### config.mk
export PLATFORM = asap7
export DESIGN_NAME = multicycle_control_unit_flat
export DESIGN_NICKNAME = d
export VERILOG_FILES = /design/src/rtl/multicycle_control_unit_pkg.sv /design/src/rtl/multicycle_control_unit_if.sv /design/src/rtl/multicycle_control_unit_next_state.sv /design/src/rtl/multicycle_control_unit.sv /design/src/flat_wrapper.sv
export SDC_FILE = /design/constraint.sdc
export NUM_CORES = 1
export LEC_CHECK = 0
export ABC_AREA = 1
export BUFFER_PORTS_ARGS = -buffer_cell BUFx3_ASAP7_75t_R
export CORE_MARGIN = 0.5
export CORE_UTILIZATION = 50
export CORNER = BC
export DETAILED_ROUTE_END_ITERATION = 10
export PLACE_DENSITY = 0.87
export SETUP_SLACK_MARGIN = 10.0
export SLEW_MARGIN = 20
export SYNTH_ARGS = -nofsm -noshare
export SYNTH_HDL_FRONTEND = slang
export SYNTH_HIERARCHICAL = 1
export SYNTH_MINIMUM_KEEP_SIZE = 0
export SYNTH_SLANG_ARGS = --single-unit
### constraint.sdc
# times in ps, capacitances in fF
create_clock -name clk -period 520 [get_ports clk]
set_clock_uncertainty 15 [all_clocks]
set_input_delay 78 -clock clk [delete_from_list [all_inputs] [get_ports clk]]
set_output_delay 78 -clock clk [all_outputs]
set_load 1 [all_outputs]
### src/rtl/multicycle_control_unit_pkg.sv
// rtl/multicycle_control_unit_pkg.sv - shared encodings for the multi-cycle control unit
package multicycle_control_unit_pkg;

    typedef enum logic [3:0] {
        S_INIT     = 4'd0,
        S_IF       = 4'd1,
        S_ID       = 4'd2,
        S_EX_R     = 4'd3,
        S_EX_I     = 4'd4,
        S_MEM_ADDR = 4'd5,
        S_MEM_RD   = 4'd6,
        S_MEM_WR   = 4'd7,
        S_WB_R     = 4'd8,
        S_WB_I     = 4'd9,
        S_WB_MEM   = 4'd10,
        S_BR       = 4'd11,
        S_JMP      = 4'd12,
        S_HALT     = 4'd13
    } state_t;

    localparam logic [5:0] OP_ADD  = 6'b000000;
    localparam logic [5:0] OP_ADDI = 6'b001000;
    localparam logic [5:0] OP_LW   = 6'b100011;
    localparam logic [5:0] OP_SW   = 6'b101011;
    localparam logic [5:0] OP_BEQ  = 6'b000100;
    localparam logic [5:0] OP_J    = 6'b000010;
    localparam logic [5:0] OP_HALT = 6'b111111;

    localparam logic [2:0] ALU_ADD = 3'b000;
    localparam logic [2:0] ALU_SUB = 3'b001;

    localparam logic [1:0] SRCB_RT      = 2'b00;
    localparam logic [1:0] SRCB_FOUR    = 2'b01;
    localparam logic [1:0] SRCB_IMM     = 2'b10;
    localparam logic [1:0] SRCB_IMM_SH2 = 2'b11;

    localparam logic [1:0] PCSRC_ALU    = 2'b00;
    localparam logic [1:0] PCSRC_ALUOUT = 2'b01;
    localparam logic [1:0] PCSRC_JUMP   = 2'b10;

endpackage

### src/rtl/multicycle_control_unit_if.sv
// rtl/multicycle_control_unit_if.sv - control bus between the control unit and the datapath
interface multicycle_control_unit_if #(
    parameter int OP_W    = 6,
    parameter int ALUOP_W = 3,
    parameter int CNT_W   = 16
);
    logic [OP_W-1:0]    op;
    logic               zero;
    logic               mem_ready;
    logic               pc_write;
    logic               ir_write;
    logic               i_or_d;
    logic               mem_read;
    logic               mem_write;
    logic               mem_to_reg;
    logic               reg_dst;
    logic               reg_write;
    logic               alu_src_a;
    logic [1:0]         alu_src_b;
    logic [ALUOP_W-1:0] alu_op;
    logic [1:0]         pc_source;
    logic               illegal_op;
    logic               halted;
    logic [3:0]         state_o;
    logic [CNT_W-1:0]   instr_retired;

    modport master (
        input  op, zero, mem_ready,
        output pc_write, ir_write, i_or_d, mem_read, mem_write, mem_to_reg,
               reg_dst, reg_write, alu_src_a, alu_src_b, alu_op, pc_source,
               illegal_op, halted, state_o, instr_retired
    );

    modport slave (
        output op, zero, mem_ready,
        input  pc_write, ir_write, i_or_d, mem_read, mem_write, mem_to_reg,
               reg_dst, reg_write, alu_src_a, alu_src_b, alu_op, pc_source,
               illegal_op, halted, state_o, instr_retired
    );
endinterface

### src/rtl/multicycle_control_unit_next_state.sv
// rtl/multicycle_control_unit_next_state.sv - combinational next-state and illegal-opcode decode
module mcu_next_state
    import multicycle_control_unit_pkg::*;
#(
    parameter int OP_W = 6
) (
    input  state_t          state_i,
    input  logic [OP_W-1:0] op_i,
    input  logic            mem_ok_i,
    output state_t          state_d_o,
    output logic            illegal_o
);
    // Opcodes are zero-extended when the field is wider than six bits.
    localparam logic [OP_W-1:0] L_ADD  = OP_W'(OP_ADD);
    localparam logic [OP_W-1:0] L_ADDI = OP_W'(OP_ADDI);
    localparam logic [OP_W-1:0] L_LW   = OP_W'(OP_LW);
    localparam logic [OP_W-1:0] L_SW   = OP_W'(OP_SW);
    localparam logic [OP_W-1:0] L_BEQ  = OP_W'(OP_BEQ);
    localparam logic [OP_W-1:0] L_J    = OP_W'(OP_J);
    localparam logic [OP_W-1:0] L_HALT = OP_W'(OP_HALT);

    always_comb begin
        state_d_o = state_i;
        illegal_o = 1'b0;
        case (state_i)
            S_INIT:     state_d_o = S_IF;
            S_IF:       if (mem_ok_i) state_d_o = S_ID;
            S_ID: begin
                if (op_i == L_ADD)                     state_d_o = S_EX_R;
                else if (op_i == L_ADDI)               state_d_o = S_EX_I;
                else if (op_i == L_LW || op_i == L_SW) state_d_o = S_MEM_ADDR;
                else if (op_i == L_BEQ)                state_d_o = S_BR;
                else if (op_i == L_J)                  state_d_o = S_JMP;
                else if (op_i == L_HALT)               state_d_o = S_HALT;
                else begin
                    state_d_o = S_IF;
                    illegal_o = 1'b1;
                end
            end
            S_EX_R:     state_d_o = S_WB_R;
            S_EX_I:     state_d_o = S_WB_I;
            // MEM_ADDR is only reachable from LW or SW.
            S_MEM_ADDR: state_d_o = (op_i == L_SW) ? S_MEM_WR : S_MEM_RD;
            S_MEM_RD:   if (mem_ok_i) state_d_o = S_WB_MEM;
            S_MEM_WR:   if (mem_ok_i) state_d_o = S_IF;
            S_WB_R, S_WB_I, S_WB_MEM, S_BR, S_JMP: state_d_o = S_IF;
            S_HALT:     state_d_o = S_HALT;
            default:    state_d_o = S_INIT;
        endcase
    end
endmodule

### src/rtl/multicycle_control_unit.sv
// rtl/multicycle_control_unit.sv - Moore control FSM for the multi-cycle datapath
module multicycle_control_unit
    import multicycle_control_unit_pkg::*;
#(
    parameter int OP_W          = 6,
    parameter int ALUOP_W       = 3,
    parameter int USE_MEM_READY = 1,
    parameter int CNT_W         = 16
) (
    input  logic                        clk,
    input  logic                        rst_n,
    multicycle_control_unit_if.master   bus
);
    state_t           state_q, state_d;
    logic [CNT_W-1:0] cnt_q, cnt_d;
    logic             mem_ok;
    logic             illegal;
    logic             retire;

    logic               pc_write, ir_write, i_or_d, mem_read, mem_write;
    logic               mem_to_reg, reg_dst, reg_write, alu_src_a, halted;
    logic [1:0]         alu_src_b, pc_source;
    logic [ALUOP_W-1:0] alu_op;

    assign mem_ok = (USE_MEM_READY != 0) ? bus.mem_ready : 1'b1;

    mcu_next_state #(.OP_W(OP_W)) u_next_state (
        .state_i   (state_q),
        .op_i      (bus.op),
        .mem_ok_i  (mem_ok),
        .state_d_o (state_d),
        .illegal_o (illegal)
    );

    always_ff @(posedge clk or negedge rst_n) begin
        if (!rst_n) begin
            state_q <= S_INIT;
            cnt_q   <= '0;
        end else begin
            state_q <= state_d;
            cnt_q   <= cnt_d;
        end
    end

    always_comb begin
        case (state_q)
            S_WB_R, S_WB_I, S_WB_MEM, S_BR, S_JMP: retire = 1'b1;
            S_MEM_WR:                              retire = mem_ok;
            default:                               retire = 1'b0;
        endcase
        cnt_d = cnt_q + CNT_W'(retire);
    end

    always_comb begin
        pc_write   = 1'b0;
        ir_write   = 1'b0;
        i_or_d     = 1'b0;
        mem_read   = 1'b0;
        mem_write  = 1'b0;
        mem_to_reg = 1'b0;
        reg_dst    = 1'b0;
        reg_write  = 1'b0;
        alu_src_a  = 1'b0;
        alu_src_b  = SRCB_RT;
        alu_op     = ALUOP_W'(ALU_ADD);
        pc_source  = PCSRC_ALU;
        halted     = 1'b0;
        case (state_q)
            S_IF: begin
                mem_read  = 1'b1;
                alu_src_b = SRCB_FOUR;
                ir_write  = mem_ok;
                pc_write  = mem_ok;
            end
            S_ID:       alu_src_b = SRCB_IMM_SH2;
            S_EX_R:     alu_src_a = 1'b1;
            S_EX_I, S_MEM_ADDR: begin
                alu_src_a = 1'b1;
                alu_src_b = SRCB_IMM;
            end
            S_MEM_RD: begin
                mem_read = 1'b1;
                i_or_d   = 1'b1;
            end
            S_MEM_WR: begin
                mem_write = 1'b1;
                i_or_d    = 1'b1;
            end
            S_WB_R: begin
                reg_write = 1'b1;
                reg_dst   = 1'b1;
            end
            S_WB_I:     reg_write = 1'b1;
            S_WB_MEM: begin
                reg_write  = 1'b1;
                mem_to_reg = 1'b1;
            end
            S_BR: begin
                alu_src_a = 1'b1;
                alu_op    = ALUOP_W'(ALU_SUB);
                pc_source = PCSRC_ALUOUT;
                pc_write  = bus.zero;
            end
            S_JMP: begin
                pc_source = PCSRC_JUMP;
                pc_write  = 1'b1;
            end
            S_HALT:     halted = 1'b1;
            default:    ;
        endcase
    end

    assign bus.pc_write      = pc_write;
    assign bus.ir_write      = ir_write;
    assign bus.i_or_d        = i_or_d;
    assign bus.mem_read      = mem_read;
    assign bus.mem_write     = mem_write;
    assign bus.mem_to_reg    = mem_to_reg;
    assign bus.reg_dst       = reg_dst;
    assign bus.reg_write     = reg_write;
    assign bus.alu_src_a     = alu_src_a;
    assign bus.alu_src_b     = alu_src_b;
    assign bus.alu_op        = alu_op;
    assign bus.pc_source     = pc_source;
    assign bus.illegal_op    = illegal;
    assign bus.halted        = halted;
    assign bus.state_o       = state_q;
    assign bus.instr_retired = cnt_q;
endmodule

### src/flat_wrapper.sv
// flat-port wrapper written by rule: the top's interface ports become plain ports
module multicycle_control_unit_flat import multicycle_control_unit_pkg::*;
#(
    parameter int OP_W          = 6,
    parameter int ALUOP_W       = 3,
    parameter int USE_MEM_READY = 1,
    parameter int CNT_W         = 16
)
  (clk, rst_n, bus_op, bus_zero, bus_mem_ready, bus_pc_write, bus_ir_write, bus_i_or_d, bus_mem_read, bus_mem_write, bus_mem_to_reg, bus_reg_dst, bus_reg_write, bus_alu_src_a, bus_alu_src_b, bus_alu_op, bus_pc_source, bus_illegal_op, bus_halted, bus_state_o, bus_instr_retired);
  multicycle_control_unit_if #(.OP_W(OP_W), .ALUOP_W(ALUOP_W), .CNT_W(CNT_W)) bus_i ();
  input  logic clk;
  input  logic rst_n;
  input wire logic [$bits(bus_i.op)-1:0] bus_op;
  input wire logic [$bits(bus_i.zero)-1:0] bus_zero;
  input wire logic [$bits(bus_i.mem_ready)-1:0] bus_mem_ready;
  output wire logic [$bits(bus_i.pc_write)-1:0] bus_pc_write;
  output wire logic [$bits(bus_i.ir_write)-1:0] bus_ir_write;
  output wire logic [$bits(bus_i.i_or_d)-1:0] bus_i_or_d;
  output wire logic [$bits(bus_i.mem_read)-1:0] bus_mem_read;
  output wire logic [$bits(bus_i.mem_write)-1:0] bus_mem_write;
  output wire logic [$bits(bus_i.mem_to_reg)-1:0] bus_mem_to_reg;
  output wire logic [$bits(bus_i.reg_dst)-1:0] bus_reg_dst;
  output wire logic [$bits(bus_i.reg_write)-1:0] bus_reg_write;
  output wire logic [$bits(bus_i.alu_src_a)-1:0] bus_alu_src_a;
  output wire logic [$bits(bus_i.alu_src_b)-1:0] bus_alu_src_b;
  output wire logic [$bits(bus_i.alu_op)-1:0] bus_alu_op;
  output wire logic [$bits(bus_i.pc_source)-1:0] bus_pc_source;
  output wire logic [$bits(bus_i.illegal_op)-1:0] bus_illegal_op;
  output wire logic [$bits(bus_i.halted)-1:0] bus_halted;
  output wire logic [$bits(bus_i.state_o)-1:0] bus_state_o;
  output wire logic [$bits(bus_i.instr_retired)-1:0] bus_instr_retired;
  assign bus_i.op = bus_op;
  assign bus_i.zero = bus_zero;
  assign bus_i.mem_ready = bus_mem_ready;
  assign bus_pc_write = bus_i.pc_write;
  assign bus_ir_write = bus_i.ir_write;
  assign bus_i_or_d = bus_i.i_or_d;
  assign bus_mem_read = bus_i.mem_read;
  assign bus_mem_write = bus_i.mem_write;
  assign bus_mem_to_reg = bus_i.mem_to_reg;
  assign bus_reg_dst = bus_i.reg_dst;
  assign bus_reg_write = bus_i.reg_write;
  assign bus_alu_src_a = bus_i.alu_src_a;
  assign bus_alu_src_b = bus_i.alu_src_b;
  assign bus_alu_op = bus_i.alu_op;
  assign bus_pc_source = bus_i.pc_source;
  assign bus_illegal_op = bus_i.illegal_op;
  assign bus_halted = bus_i.halted;
  assign bus_state_o = bus_i.state_o;
  assign bus_instr_retired = bus_i.instr_retired;
  multicycle_control_unit #(.OP_W(OP_W), .ALUOP_W(ALUOP_W), .USE_MEM_READY(USE_MEM_READY), .CNT_W(CNT_W)) u_core (.clk(clk), .rst_n(rst_n), .bus(bus_i));
endmodule
* After elaboration in Yosys (flattened, before gate mapping)
Cells that the tools add are included. W data, S select, Z words.
Storage, ports and cells: register bits after elaboration 20, latch bits 0, bits in writable memories 0, ROM bits 0, output and inout port bits 38, memories kept 0
Cells by class: add/sub/neg operators 1, multipliers 0, div/mod/pow operators 0, magnitude comparators 0, eq/ne operators 22, shift-type cells 0, muxes and demuxes 32, bitwise gates (word level) 0, reductions and logical operators 11
Operator list (count):
- $mux W4 | 9
- $pmux W4 S9 | 1
- $eq A4 B4 Y1 const B | 6
- $eq A6 B6 Y1 const B | 3
- $mux W1 | 18
- $add A16 B1 Y16 | 1
- $eq A4 B3 Y1 const B | 4
- $eq A4 B2 Y1 const B | 2
- $eq A6 B2 Y1 const B | 1
- $eq A6 B3 Y1 const B | 1
- $eq A6 B4 Y1 const B | 1
- $logic_not A6 Y1 | 1
- $ne A2 B2 Y1 const B | 3
- $pmux W2 S3 | 1
- $reduce_or A2 Y1 | 3
- $reduce_or A6 Y1 | 1
- $reduce_or A5 Y1 | 1
- $eq A4 B1 Y1 const B | 1
- $logic_not A4 Y1 | 1
- $pmux W2 S2 | 1
- $reduce_or A4 Y1 | 1
- $pmux W1 S3 | 1
- $reduce_and A3 Y1 | 1
- $reduce_or A3 Y1 | 1
- other kinds (2) | 2

* Depth between registers and ports, before layout
Gate-level depths: netlist of run 1.
word-level depth 8, depth in mapped cells 9

* Cells and area by module
The synthesis of run 1 kept the hierarchy.
By module, submodules not included:
- multicycle_control_unit | instances 1, cells each 135, area an instance 18.896 um^2, sequential area each 7.582 um^2
- mcu_next_state | instances 1, cells each 66, area an instance 7.290 um^2, sequential area each 0.000 um^2

* Least setup slack after synthesis of run 1
OpenSTA, ideal clock, no wires.
kind flip-flop to output port, start point register u_core.state_q[0] (netlist: u_core/bus.state_o[0]), end point output bus_illegal_op, arrival time 159.6 ps, required time 427.0 ps, path slack 267.4 ps, cell stages (with the launch flop) 7, path through DFFASRHQNx1 -> INVx1 -> INVx2 -> NAND3x1 -> AOI21x1 -> NAND2x2 -> NOR2x2
Between the ends: longest elaborated chain between the ends 2
RTL lines:
- from (decl) | line multicycle_control_unit.sv:14 | state_t state_q, state_d;
- from (signal assigned) | line multicycle_control_unit.sv:40 | state_q <= state_d;
- $eq A4 B2 Y1 | line multicycle_control_unit_next_state.sv:25 | case (state_i)
- $mux W1 | line multicycle_control_unit_next_state.sv:25
- to (decl) | line flat_wrapper.sv:28 | output wire logic [$bits(bus_i.illegal_op)-1:0] bus_illegal_op;
Every way passes these cells.

* Worst setup path in the final report of run 1
start point register u_core.state_q[1] (netlist: u_core/bus.state_o[1]), end point output bus_illegal_op
Same word-level chain as after synthesis.

==> flow_results.xml, run 1 <==
<?xml version="1.0" encoding="UTF-8"?>
<metrics>
  <group name="run_status">
    <metric name="status" unit="">complete, no violations</metric>
  </group>
  <group name="place">
    <metric name="place.gp.congestion" unit="">0.517</metric>
    <metric name="detailedPlacementHpwl" unit="um">331</metric>
    <metric name="place_worst_setup_slack" unit="ps">229</metric>
    <metric name="placedInstanceArea" unit="sq um">31.7</metric>
    <metric name="port_buf_inserts" unit="">45</metric>
  </group>
  <group name="detailed_routing">
    <metric name="antenna_left" unit="">0</metric>
    <metric name="vias" unit="">1776</metric>
    <metric name="routed_wire_length_per_instance" unit="um">1.24</metric>
    <metric name="detail_route.drc_violations" unit="">0</metric>
    <metric name="postRouteWirelength" unit="um">392</metric>
    <metric name="drt_iter0_markers" unit="">19</metric>
    <metric name="drtPass1Iterations" unit="">2</metric>
    <metric name="post_drt_via_cell_ratio" unit="">5.64</metric>
  </group>
  <group name="sta">
    <metric name="finalSetupTns" unit="ps">0</metric>
    <metric name="whs" unit="ps">28.6</metric>
    <metric name="timing.final.hold_violations" unit="">0</metric>
    <metric name="final_period_minus_worst_setup_slack" unit="ps">332</metric>
    <metric name="rsz0062_at_grt" unit="">false</metric>
    <metric name="fin_worst_setup_slack" unit="ps">188</metric>
    <metric name="layout_worst_path_cycle_share" unit="%">63.9</metric>
    <metric name="max_freq" unit="GHz">3.01</metric>
    <metric name="setup_violations" unit="">0</metric>
    <metric name="worst_slew_margin_rel" unit="%">68.7</metric>
    <metric name="count_of_pins_over_their_slew_limit" unit="">0</metric>
    <metric name="worstMarginPinSlew" unit="ps">100</metric>
  </group>
  <group name="grt">
    <metric name="via_count_of_the_first_global_routing_pass" unit="">1599</metric>
    <metric name="grt_overflow_total" unit="">0</metric>
    <metric name="grt_start_max_net_pins" unit="">21</metric>
    <metric name="grt.total_usage" unit="%">7.32</metric>
    <metric name="grt_first_pass_wirelength" unit="um">653</metric>
  </group>
  <group name="setup_path">
    <metric name="setup.worst_path.start_class" unit="">flip-flop</metric>
    <metric name="path_max_fanout" unit="">13</metric>
    <metric name="slowest_delay" unit="ps">63</metric>
    <metric name="setup.worst_path.end_class" unit="">output pin</metric>
    <metric name="cp_data_arrival_time" unit="ps">239</metric>
    <metric name="path_depth" unit="">6</metric>
    <metric name="critical-path-slowest-cell" unit="">DFFASRHQNx1_ASAP7_75t_R</metric>
    <metric name="timing.critical_path.max_delay_family" unit="">buffers and inverters</metric>
    <metric name="slack_of_the_worst_reg_to_reg_path" unit="ps">266</metric>
    <metric name="critical_path_buf_inv_count" unit="">2</metric>
    <metric name="critical_path_required" unit="ps">427</metric>
    <metric name="cp_cell_sequence" unit="">INVx1, NAND3x1, AOI21x1, NAND2x2, NOR2x2, BUFx3</metric>
    <metric name="critical_path_class" unit="">flip-flop to output pin</metric>
    <metric name="rr_worst_depth" unit="">7</metric>
  </group>
  <group name="clocking">
    <metric name="postCtsSetupRepairBufs" unit="">0</metric>
    <metric name="h-tree-depth" unit="">1</metric>
    <metric name="root_buffer" unit="">BUFx2_ASAP7_75t_R</metric>
    <metric name="tritoncts_clock_tree" unit="">built</metric>
    <metric name="worstSkewPairLatency" unit="ps">34</metric>
    <metric name="clkTransAtPathRegs" unit="ps">25</metric>
    <metric name="ctsLongestPathBuffers" unit="">2</metric>
    <metric name="postCtsHoldBufs" unit="">0</metric>
    <metric name="cts.sink_count" unit="">20</metric>
    <metric name="cts_buffers" unit="">3</metric>
    <metric name="cts-resized-gates" unit="">0</metric>
  </group>
  <group name="final_layout">
    <metric name="finish.instance_area" unit="sq um">32.1</metric>
    <metric name="mostFrequentLayoutCells" unit="">BUFx3_ASAP7_75t_R (45), INVx1_ASAP7_75t_R (30), NOR2x1_ASAP7_75t_R (23)</metric>
    <metric name="synthToLayoutAreaGrowth" unit="%">22.6</metric>
    <metric name="layout.core_utilization" unit="%">63.7</metric>
    <metric name="drive_gt1_share" unit="%">39.2</metric>
    <metric name="ant_cells" unit="">0</metric>
    <metric name="fillerInstances" unit="">280</metric>
    <metric name="num-nets-final" unit="">274</metric>
    <metric name="seqCellArea" unit="sq um">7.58</metric>
    <metric name="multiInputGateArea" unit="sq um">15.8</metric>
    <metric name="layout_commonest_cell" unit="">BUFx3_ASAP7_75t_R</metric>
  </group>
  <group name="floorplanning">
    <metric name="placement_rows" unit="">26</metric>
    <metric name="chipHeight" unit="um">8.24</metric>
    <metric name="floorplan.io_pins" unit="">48</metric>
    <metric name="initial_core_util" unit="%">51.9</metric>
    <metric name="floorplan.core_area" unit="sq um">50.4</metric>
    <metric name="die_w" unit="um">8.24</metric>
    <metric name="fp.dieArea" unit="sq um">67.8</metric>
  </group>
  <group name="hold_path">
    <metric name="min_delay_path_class" unit="">primary input to async pin</metric>
  </group>
  <group name="synthesis">
    <metric name="netlist.area_leader.share" unit="%">29.0</metric>
    <metric name="synthesis.area" unit="sq um">26.2</metric>
    <metric name="synthCells" unit="">201</metric>
    <metric name="yosys_register_bits" unit="">20</metric>
    <metric name="yosysTopAreaCell" unit="">DFFASRHQNx1_ASAP7_75t_R</metric>
    <metric name="synth_cell_type_count" unit="">31</metric>
    <metric name="synthFlopType" unit="">DFFASRHQNx1_ASAP7_75t_R</metric>
    <metric name="syn_avg_cell_area" unit="sq um">0.130</metric>
    <metric name="yosys_warnings" unit="">34</metric>
    <metric name="synth-seq-area-share" unit="%">29.0</metric>
    <metric name="synth.top_cells.by_area" unit="">DFFASRHQNx1_ASAP7_75t_R (29%), NOR2x1_ASAP7_75t_R (7.7%), NOR2x2_ASAP7_75t_R (6.7%), XOR2x2_ASAP7_75t_R (6.1%), AND3x1_ASAP7_75t_R (5.3%)</metric>
    <metric name="async_set_reset_flop_share_out_of_synthesis" unit="%">100</metric>
  </group>
  <group name="run">
    <metric name="maxcap_viol_count" unit="">0</metric>
  </group>
  <group name="power_and_ir_drop">
    <metric name="power.leakage" unit="nW">18.5</metric>
    <metric name="power.density" unit="nW/um^2">10900</metric>
    <metric name="vdd_ir_drop_max" unit="uV">2180</metric>
  </group>
</metrics>
registers in the layout (all words and copies together), names as in the netlist:
signal and count:
u_core/bus.instr_retired 16, u_core/bus.state_o 4
report_power, final:
part           switching, W  internal [W]
logic              0.000114      0.000105
registers         0.0000257     0.0000730
clock network     0.0000174     0.0000165
total              0.000157      0.000195
synthesized netlist by cell type, types with 6 or more instances:
cell                     count
NAND3x1_ASAP7_75t_R          8
NAND2x2_ASAP7_75t_R          6
NAND2x1_ASAP7_75t_R         16
AOI21x1_ASAP7_75t_R          9
AND2x2_ASAP7_75t_R          10
DFFASRHQNx1_ASAP7_75t_R     20
XOR2x2_ASAP7_75t_R          10
NOR2x1_ASAP7_75t_R          23
NOR2x2_ASAP7_75t_R          12
AND3x1_ASAP7_75t_R          16
INVx1_ASAP7_75t_R           30
cell families after synthesis:
| group | Yosys count | share of synthesized area, % |
|---|---|---|
| flops | 20 | 29.0 |
| buf+inv | 45 | 10.3 |
| other cells | 2 | 0.334 |
| compound gates | 23 | 10.6 |
| xor+xnor | 10 | 6.12 |
| simple gates | 101 | 43.7 |
final timing paths:
| check | to | startpoint |
|---|---|---|
| min | u_core/bus.instr_retired[10] | rst_n |
| min in group clk | u_core/bus.instr_retired[12] | u_core/bus.instr_retired[12] |
| max | bus_illegal_op | u_core/bus.state_o[1] |
| min reg2reg | u_core/bus.instr_retired[12] | u_core/bus.instr_retired[12] |
| max in group asynchronous | u_core/bus.instr_retired[5] | rst_n |
| max reg2reg | u_core/bus.instr_retired[7] | u_core/bus.state_o[3] |
cell type report:
cell class	instances	area share, %
multi-input cells	134	49.3
flip-flops and latches	20	23.6
repair buffers	45	12.3
inverters	38	5.90
well taps	52	4.72
tie cells	22	3.00
clock buffers	4	1.23
metal layers:
layer  vias to the layer above  track usage [%]  wire [um]
M7                           -                0          0
M6                           0                0          0
M5                           0             3.48         23
M4                          34             1.05         22
M3                          86             15.1        203
M2                         937             15.9        141
M1                         719                -          -
through the flow:
| step | total power, W | cells |
|---|---|---|
| after global placement | 0.000318 | 311 |
| after CTS | 0.000353 | 315 |
| final | 0.000351 | 315 |
| after detailed placement | 0.000320 | 311 |
| after global routing | 0.000365 | 315 |
| after floorplan | 0.000268 | 221 |
No activity file was read; power rests on OpenSTA's default activity.
==> run 2, diff against run 1 <==
--- a/config.mk
+++ b/config.mk
@@ -5,13 +5,13 @@
 export SDC_FILE = /design/constraint.sdc
 export NUM_CORES = 1
 export LEC_CHECK = 0
-export ABC_AREA = 1
+export ABC_AREA = 0
 export BUFFER_PORTS_ARGS = -buffer_cell BUFx3_ASAP7_75t_R
 export CORE_MARGIN = 0.5
 export CORE_UTILIZATION = 50
 export CORNER = BC
 export DETAILED_ROUTE_END_ITERATION = 10
-export PLACE_DENSITY = 0.87
+export PLACE_DENSITY = 0.89
 export SETUP_SLACK_MARGIN = 10.0
 export SLEW_MARGIN = 20
 export SYNTH_ARGS = -nofsm -noshare
==> constraint.sdc (replaced) <==
# times in ps, capacitances in fF
create_clock -name clk -period 350 [get_ports clk]
set_clock_uncertainty 15 [all_clocks]
set_input_delay 52.5 -clock clk [delete_from_list [all_inputs] [get_ports clk]]
set_output_delay 52.5 -clock clk [all_outputs]
set_load 1 [all_outputs]
==> flow_results.xml, run 2 <==
<?xml version="1.0" encoding="UTF-8"?>
<metrics>
  <group name="floorplanning">
    <metric name="die_w" unit="um">7.56</metric>
    <metric name="placement_rows" unit="">24</metric>
    <metric name="initial_core_util" unit="%">51.2</metric>
    <metric name="fp.dieArea" unit="sq um">57.1</metric>
    <metric name="chipHeight" unit="um">7.56</metric>
    <metric name="floorplan.io_pins" unit="">48</metric>
    <metric name="floorplan.core_area" unit="sq um">42.0</metric>
  </group>
  <group name="power_and_ir_drop">
    <metric name="netSwitchingFraction" unit="%">38.7</metric>
    <metric name="p_int" unit="W">0.000299</metric>
    <metric name="netsw" unit="W">0.000189</metric>
    <metric name="power.leakage" unit="nW">16.5</metric>
    <metric name="power.density" unit="nW/um^2">18100</metric>
    <metric name="share_of_total_power_in_combinational_logic" unit="%">58.9</metric>
    <metric name="finalPower" unit="W">0.000488</metric>
    <metric name="pwr-share-clk" unit="%">7.6</metric>
    <metric name="proportion_of_power_drawn_by_flip_flops_and_latches" unit="%">33.5</metric>
    <metric name="vdd_ir_drop_max" unit="uV">3310</metric>
  </group>
  <group name="sta">
    <metric name="final_period_minus_worst_setup_slack" unit="ps">283</metric>
    <metric name="rsz0062_at_grt" unit="">false</metric>
    <metric name="max_freq" unit="GHz">3.54</metric>
    <metric name="worstMarginPinSlew" unit="ps">61.1</metric>
    <metric name="fin_worst_setup_slack" unit="ps">67.3</metric>
    <metric name="timing.final.hold_violations" unit="">0</metric>
    <metric name="worst_slew_margin_rel" unit="%">80.9</metric>
    <metric name="setup_violations" unit="">0</metric>
    <metric name="layout_worst_path_cycle_share" unit="%">80.8</metric>
    <metric name="count_of_pins_over_their_slew_limit" unit="">0</metric>
    <metric name="finalSetupTns" unit="ps">0</metric>
  </group>
  <group name="clocking">
    <metric name="root_buffer" unit="">BUFx2_ASAP7_75t_R</metric>
    <metric name="h-tree-depth" unit="">1</metric>
    <metric name="postCtsSetupRepairBufs" unit="">0</metric>
    <metric name="worstSkewPairLatency" unit="ps">34</metric>
    <metric name="cts_buffers" unit="">3</metric>
    <metric name="clkTransAtPathRegs" unit="ps">24</metric>
    <metric name="cts.sink_count" unit="">20</metric>
    <metric name="ctsLongestPathBuffers" unit="">2</metric>
    <metric name="tritoncts_clock_tree" unit="">built</metric>
    <metric name="cts-resized-gates" unit="">0</metric>
    <metric name="postCtsHoldBufs" unit="">0</metric>
  </group>
  <group name="synthesis">
    <metric name="synth.top_cells.by_area" unit="">DFFASRHQNx1_ASAP7_75t_R (35%), XNOR2x1_ASAP7_75t_R (8.1%), AND2x2_ASAP7_75t_R (5.7%), INVx1_ASAP7_75t_R (5.3%), AND3x1_ASAP7_75t_R (4.5%)</metric>
    <metric name="synthCells" unit="">163</metric>
    <metric name="synth.most_common_cell" unit="">INVx1_ASAP7_75t_R</metric>
    <metric name="yosys_warnings" unit="">34</metric>
    <metric name="synth_cell_type_count" unit="">36</metric>
    <metric name="yosysTopAreaCell" unit="">DFFASRHQNx1_ASAP7_75t_R</metric>
    <metric name="syn_avg_cell_area" unit="sq um">0.132</metric>
    <metric name="yosys_register_bits" unit="">20</metric>
    <metric name="synth_top_cells_by_count" unit="">INVx1_ASAP7_75t_R (26), DFFASRHQNx1_ASAP7_75t_R (20), AND2x2_ASAP7_75t_R (14)</metric>
    <metric name="synthesis.area" unit="sq um">21.5</metric>
    <metric name="async_set_reset_flop_share_out_of_synthesis" unit="%">100</metric>
    <metric name="synthFlopType" unit="">DFFASRHQNx1_ASAP7_75t_R</metric>
    <metric name="netlist.area_leader.share" unit="%">35.3</metric>
    <metric name="synth-seq-area-share" unit="%">35.3</metric>
  </group>
  <group name="setup_path">
    <metric name="setup.worst_path.end_class" unit="">output pin</metric>
    <metric name="path_max_fanout" unit="">12</metric>
    <metric name="critical_path_required" unit="ps">283</metric>
    <metric name="critical_path_class" unit="">flip-flop to output pin</metric>
    <metric name="cp_data_arrival_time" unit="ps">215</metric>
    <metric name="slack_of_the_worst_reg_to_reg_path" unit="ps">123</metric>
    <metric name="start_of_the_worst_register_to_register_path" unit="">u_core/bus.state_o[3]</metric>
    <metric name="critical_path.reg2reg.endpoint" unit="">u_core/bus.instr_retired[13]</metric>
    <metric name="rr_worst_depth" unit="">5</metric>
    <metric name="setup.worst_path.start_class" unit="">flip-flop</metric>
  </group>
  <group name="place">
    <metric name="place_worst_setup_slack" unit="ps">109</metric>
    <metric name="port_buf_inserts" unit="">45</metric>
    <metric name="detailedPlacementHpwl" unit="um">289</metric>
    <metric name="place.gp.congestion" unit="">0.488</metric>
  </group>
  <group name="run">
    <metric name="maxcap_viol_count" unit="">0</metric>
  </group>
  <group name="run_status">
    <metric name="status" unit="">complete, no violations</metric>
  </group>
  <group name="detailed_routing">
    <metric name="wl_m4" unit="um">21</metric>
    <metric name="antenna_left" unit="">0</metric>
    <metric name="postRouteWirelength" unit="um">356</metric>
    <metric name="post_drt_via_cell_ratio" unit="">5.92</metric>
    <metric name="detail_route.drc_violations" unit="">0</metric>
    <metric name="drt_iter0_markers" unit="">45</metric>
    <metric name="routed_wire_length_per_instance" unit="um">1.32</metric>
    <metric name="m3_length" unit="um">188</metric>
    <metric name="wl_m2" unit="um">125</metric>
    <metric name="vias" unit="">1592</metric>
    <metric name="drtPass1Iterations" unit="">2</metric>
  </group>
  <group name="final_layout">
    <metric name="num-nets-final" unit="">233</metric>
    <metric name="drive_gt1_share" unit="%">38.5</metric>
    <metric name="layout.core_utilization" unit="%">64.2</metric>
    <metric name="layout_commonest_cell" unit="">BUFx3_ASAP7_75t_R</metric>
    <metric name="mostFrequentLayoutCells" unit="">BUFx3_ASAP7_75t_R (45), INVx1_ASAP7_75t_R (26), DFFASRHQNx1_ASAP7_75t_R (20), TIEHIx1_ASAP7_75t_R (20), AND2x2_ASAP7_75t_R (14)</metric>
    <metric name="largest_reg_flops" unit="">16</metric>
    <metric name="synthToLayoutAreaGrowth" unit="%">25.3</metric>
    <metric name="ant_cells" unit="">0</metric>
  </group>
  <group name="grt">
    <metric name="grt_overflow_total" unit="">0</metric>
    <metric name="grt_start_max_net_pins" unit="">21</metric>
    <metric name="grt_first_pass_wirelength" unit="um">627</metric>
    <metric name="via_count_of_the_first_global_routing_pass" unit="">1508</metric>
    <metric name="grt.total_usage" unit="%">8.29</metric>
  </group>
  <group name="hold_path">
    <metric name="min_delay_path_class" unit="">primary input to async pin</metric>
  </group>
</metrics>
==> run 2: cell types whose count changed after synthesis, sizes merged, moves of 9 or more <==
cell / before / now
XNOR2: 0 / 15
INV: 38 / 27
AOI21: 9 / 0
NAND2: 22 / 1
NAND3: 10 / 1
NOR2: 35 / 5
XOR2: 10 / 1
==> run 2: power by group through the flow <==
stage	registers, W	clock network, W	logic [W]
after floorplan	0.000150	0	0.000223
after global placement	0.000165	0	0.000286
after detailed placement	0.000166	0	0.000288
after CTS	0.000163	0.0000371	0.000289
after global routing	0.000166	0.0000395	0.000300
final	0.000163	0.0000370	0.000288
==> run 2: worst max-delay path by stage <==
| stage | from | end | slack, ps | depth (start not counted) |
|---|---|---|---|---|
| floorplan | u_core/bus.state_o[2] | bus_illegal_op | 135 | 5 |
| global placement | u_core/bus.state_o[2] | bus_illegal_op | 111 | 5 |
| detailed placement | u_core/bus.state_o[2] | bus_illegal_op | 109 | 5 |
| CTS | u_core/bus.state_o[2] | bus_illegal_op | 69 | 5 |
| global route | u_core/bus.state_o[2] | bus_illegal_op | 58 | 5 |
| finish | u_core/bus.state_o[2] | bus_illegal_op | 67 | 5 |
==> run 2: cell type report <==
type / instances / area, sq um
Clock buffer: 3 / 0.219
Fill cell: 228 / 15.0
Inverter: 27 / 1.22
Multi-Input combinational cell: 104 / 11.6
Sequential cell: 20 / 7.58
Tap cell: 48 / 1.40
Tie cell: 22 / 0.962
Timing Repair Buffer: 45 / 3.94
==> run 2: kinds of logic after synthesis <==
group                     share of synthesized area (%)
DFF                                                35.3
buffers and inverters                              10.3
xor gates and xnor gates                           12.6
AOI/OAI and AO/OA                                  13.3
and+or+nand+nor                                    28.1
other                                             0.407
==> run 2: stage by stage <==
| stage | cell area, sq um | hold WS [ps] | instances |
|---|---|---|---|
| 3_3_place_gp | 26.7 | 27.1 | 266 |
| 4_1_cts | 26.9 | 3.41 | 269 |
| 5_1_grt | 26.9 | 2.59 | 269 |
| 3_5_place_dp | 26.7 | 27.2 | 266 |
| 2_1_floorplan | 22.4 | 20.6 | 183 |
| 6_report | 26.9 | 3.26 | 269 |
==> run 2: metal layers <==
| metal | global-route usage, % | part of all wire, % | vias to the layer above |
|---|---|---|---|
| M1 | - | - | 628 |
| M2 | 18.3 | 35 | 837 |
| M3 | 16.6 | 53 | 93 |
| M4 | 1.47 | 5.9 | 34 |
| M5 | 4.00 | 5.6 | 0 |
| M6 | 0 | 0 | 0 |
| M7 | 0 | 0 | - |
==> run 2: worst max-delay path, stage by stage (launching register included) <==
cell	delay, ps
DFFASRHQNx1_ASAP7_75t_R	67
INVx1_ASAP7_75t_R	33
INVx1_ASAP7_75t_R	23
AND4x1_ASAP7_75t_R	29
AND2x2_ASAP7_75t_R	16
BUFx3_ASAP7_75t_R	12
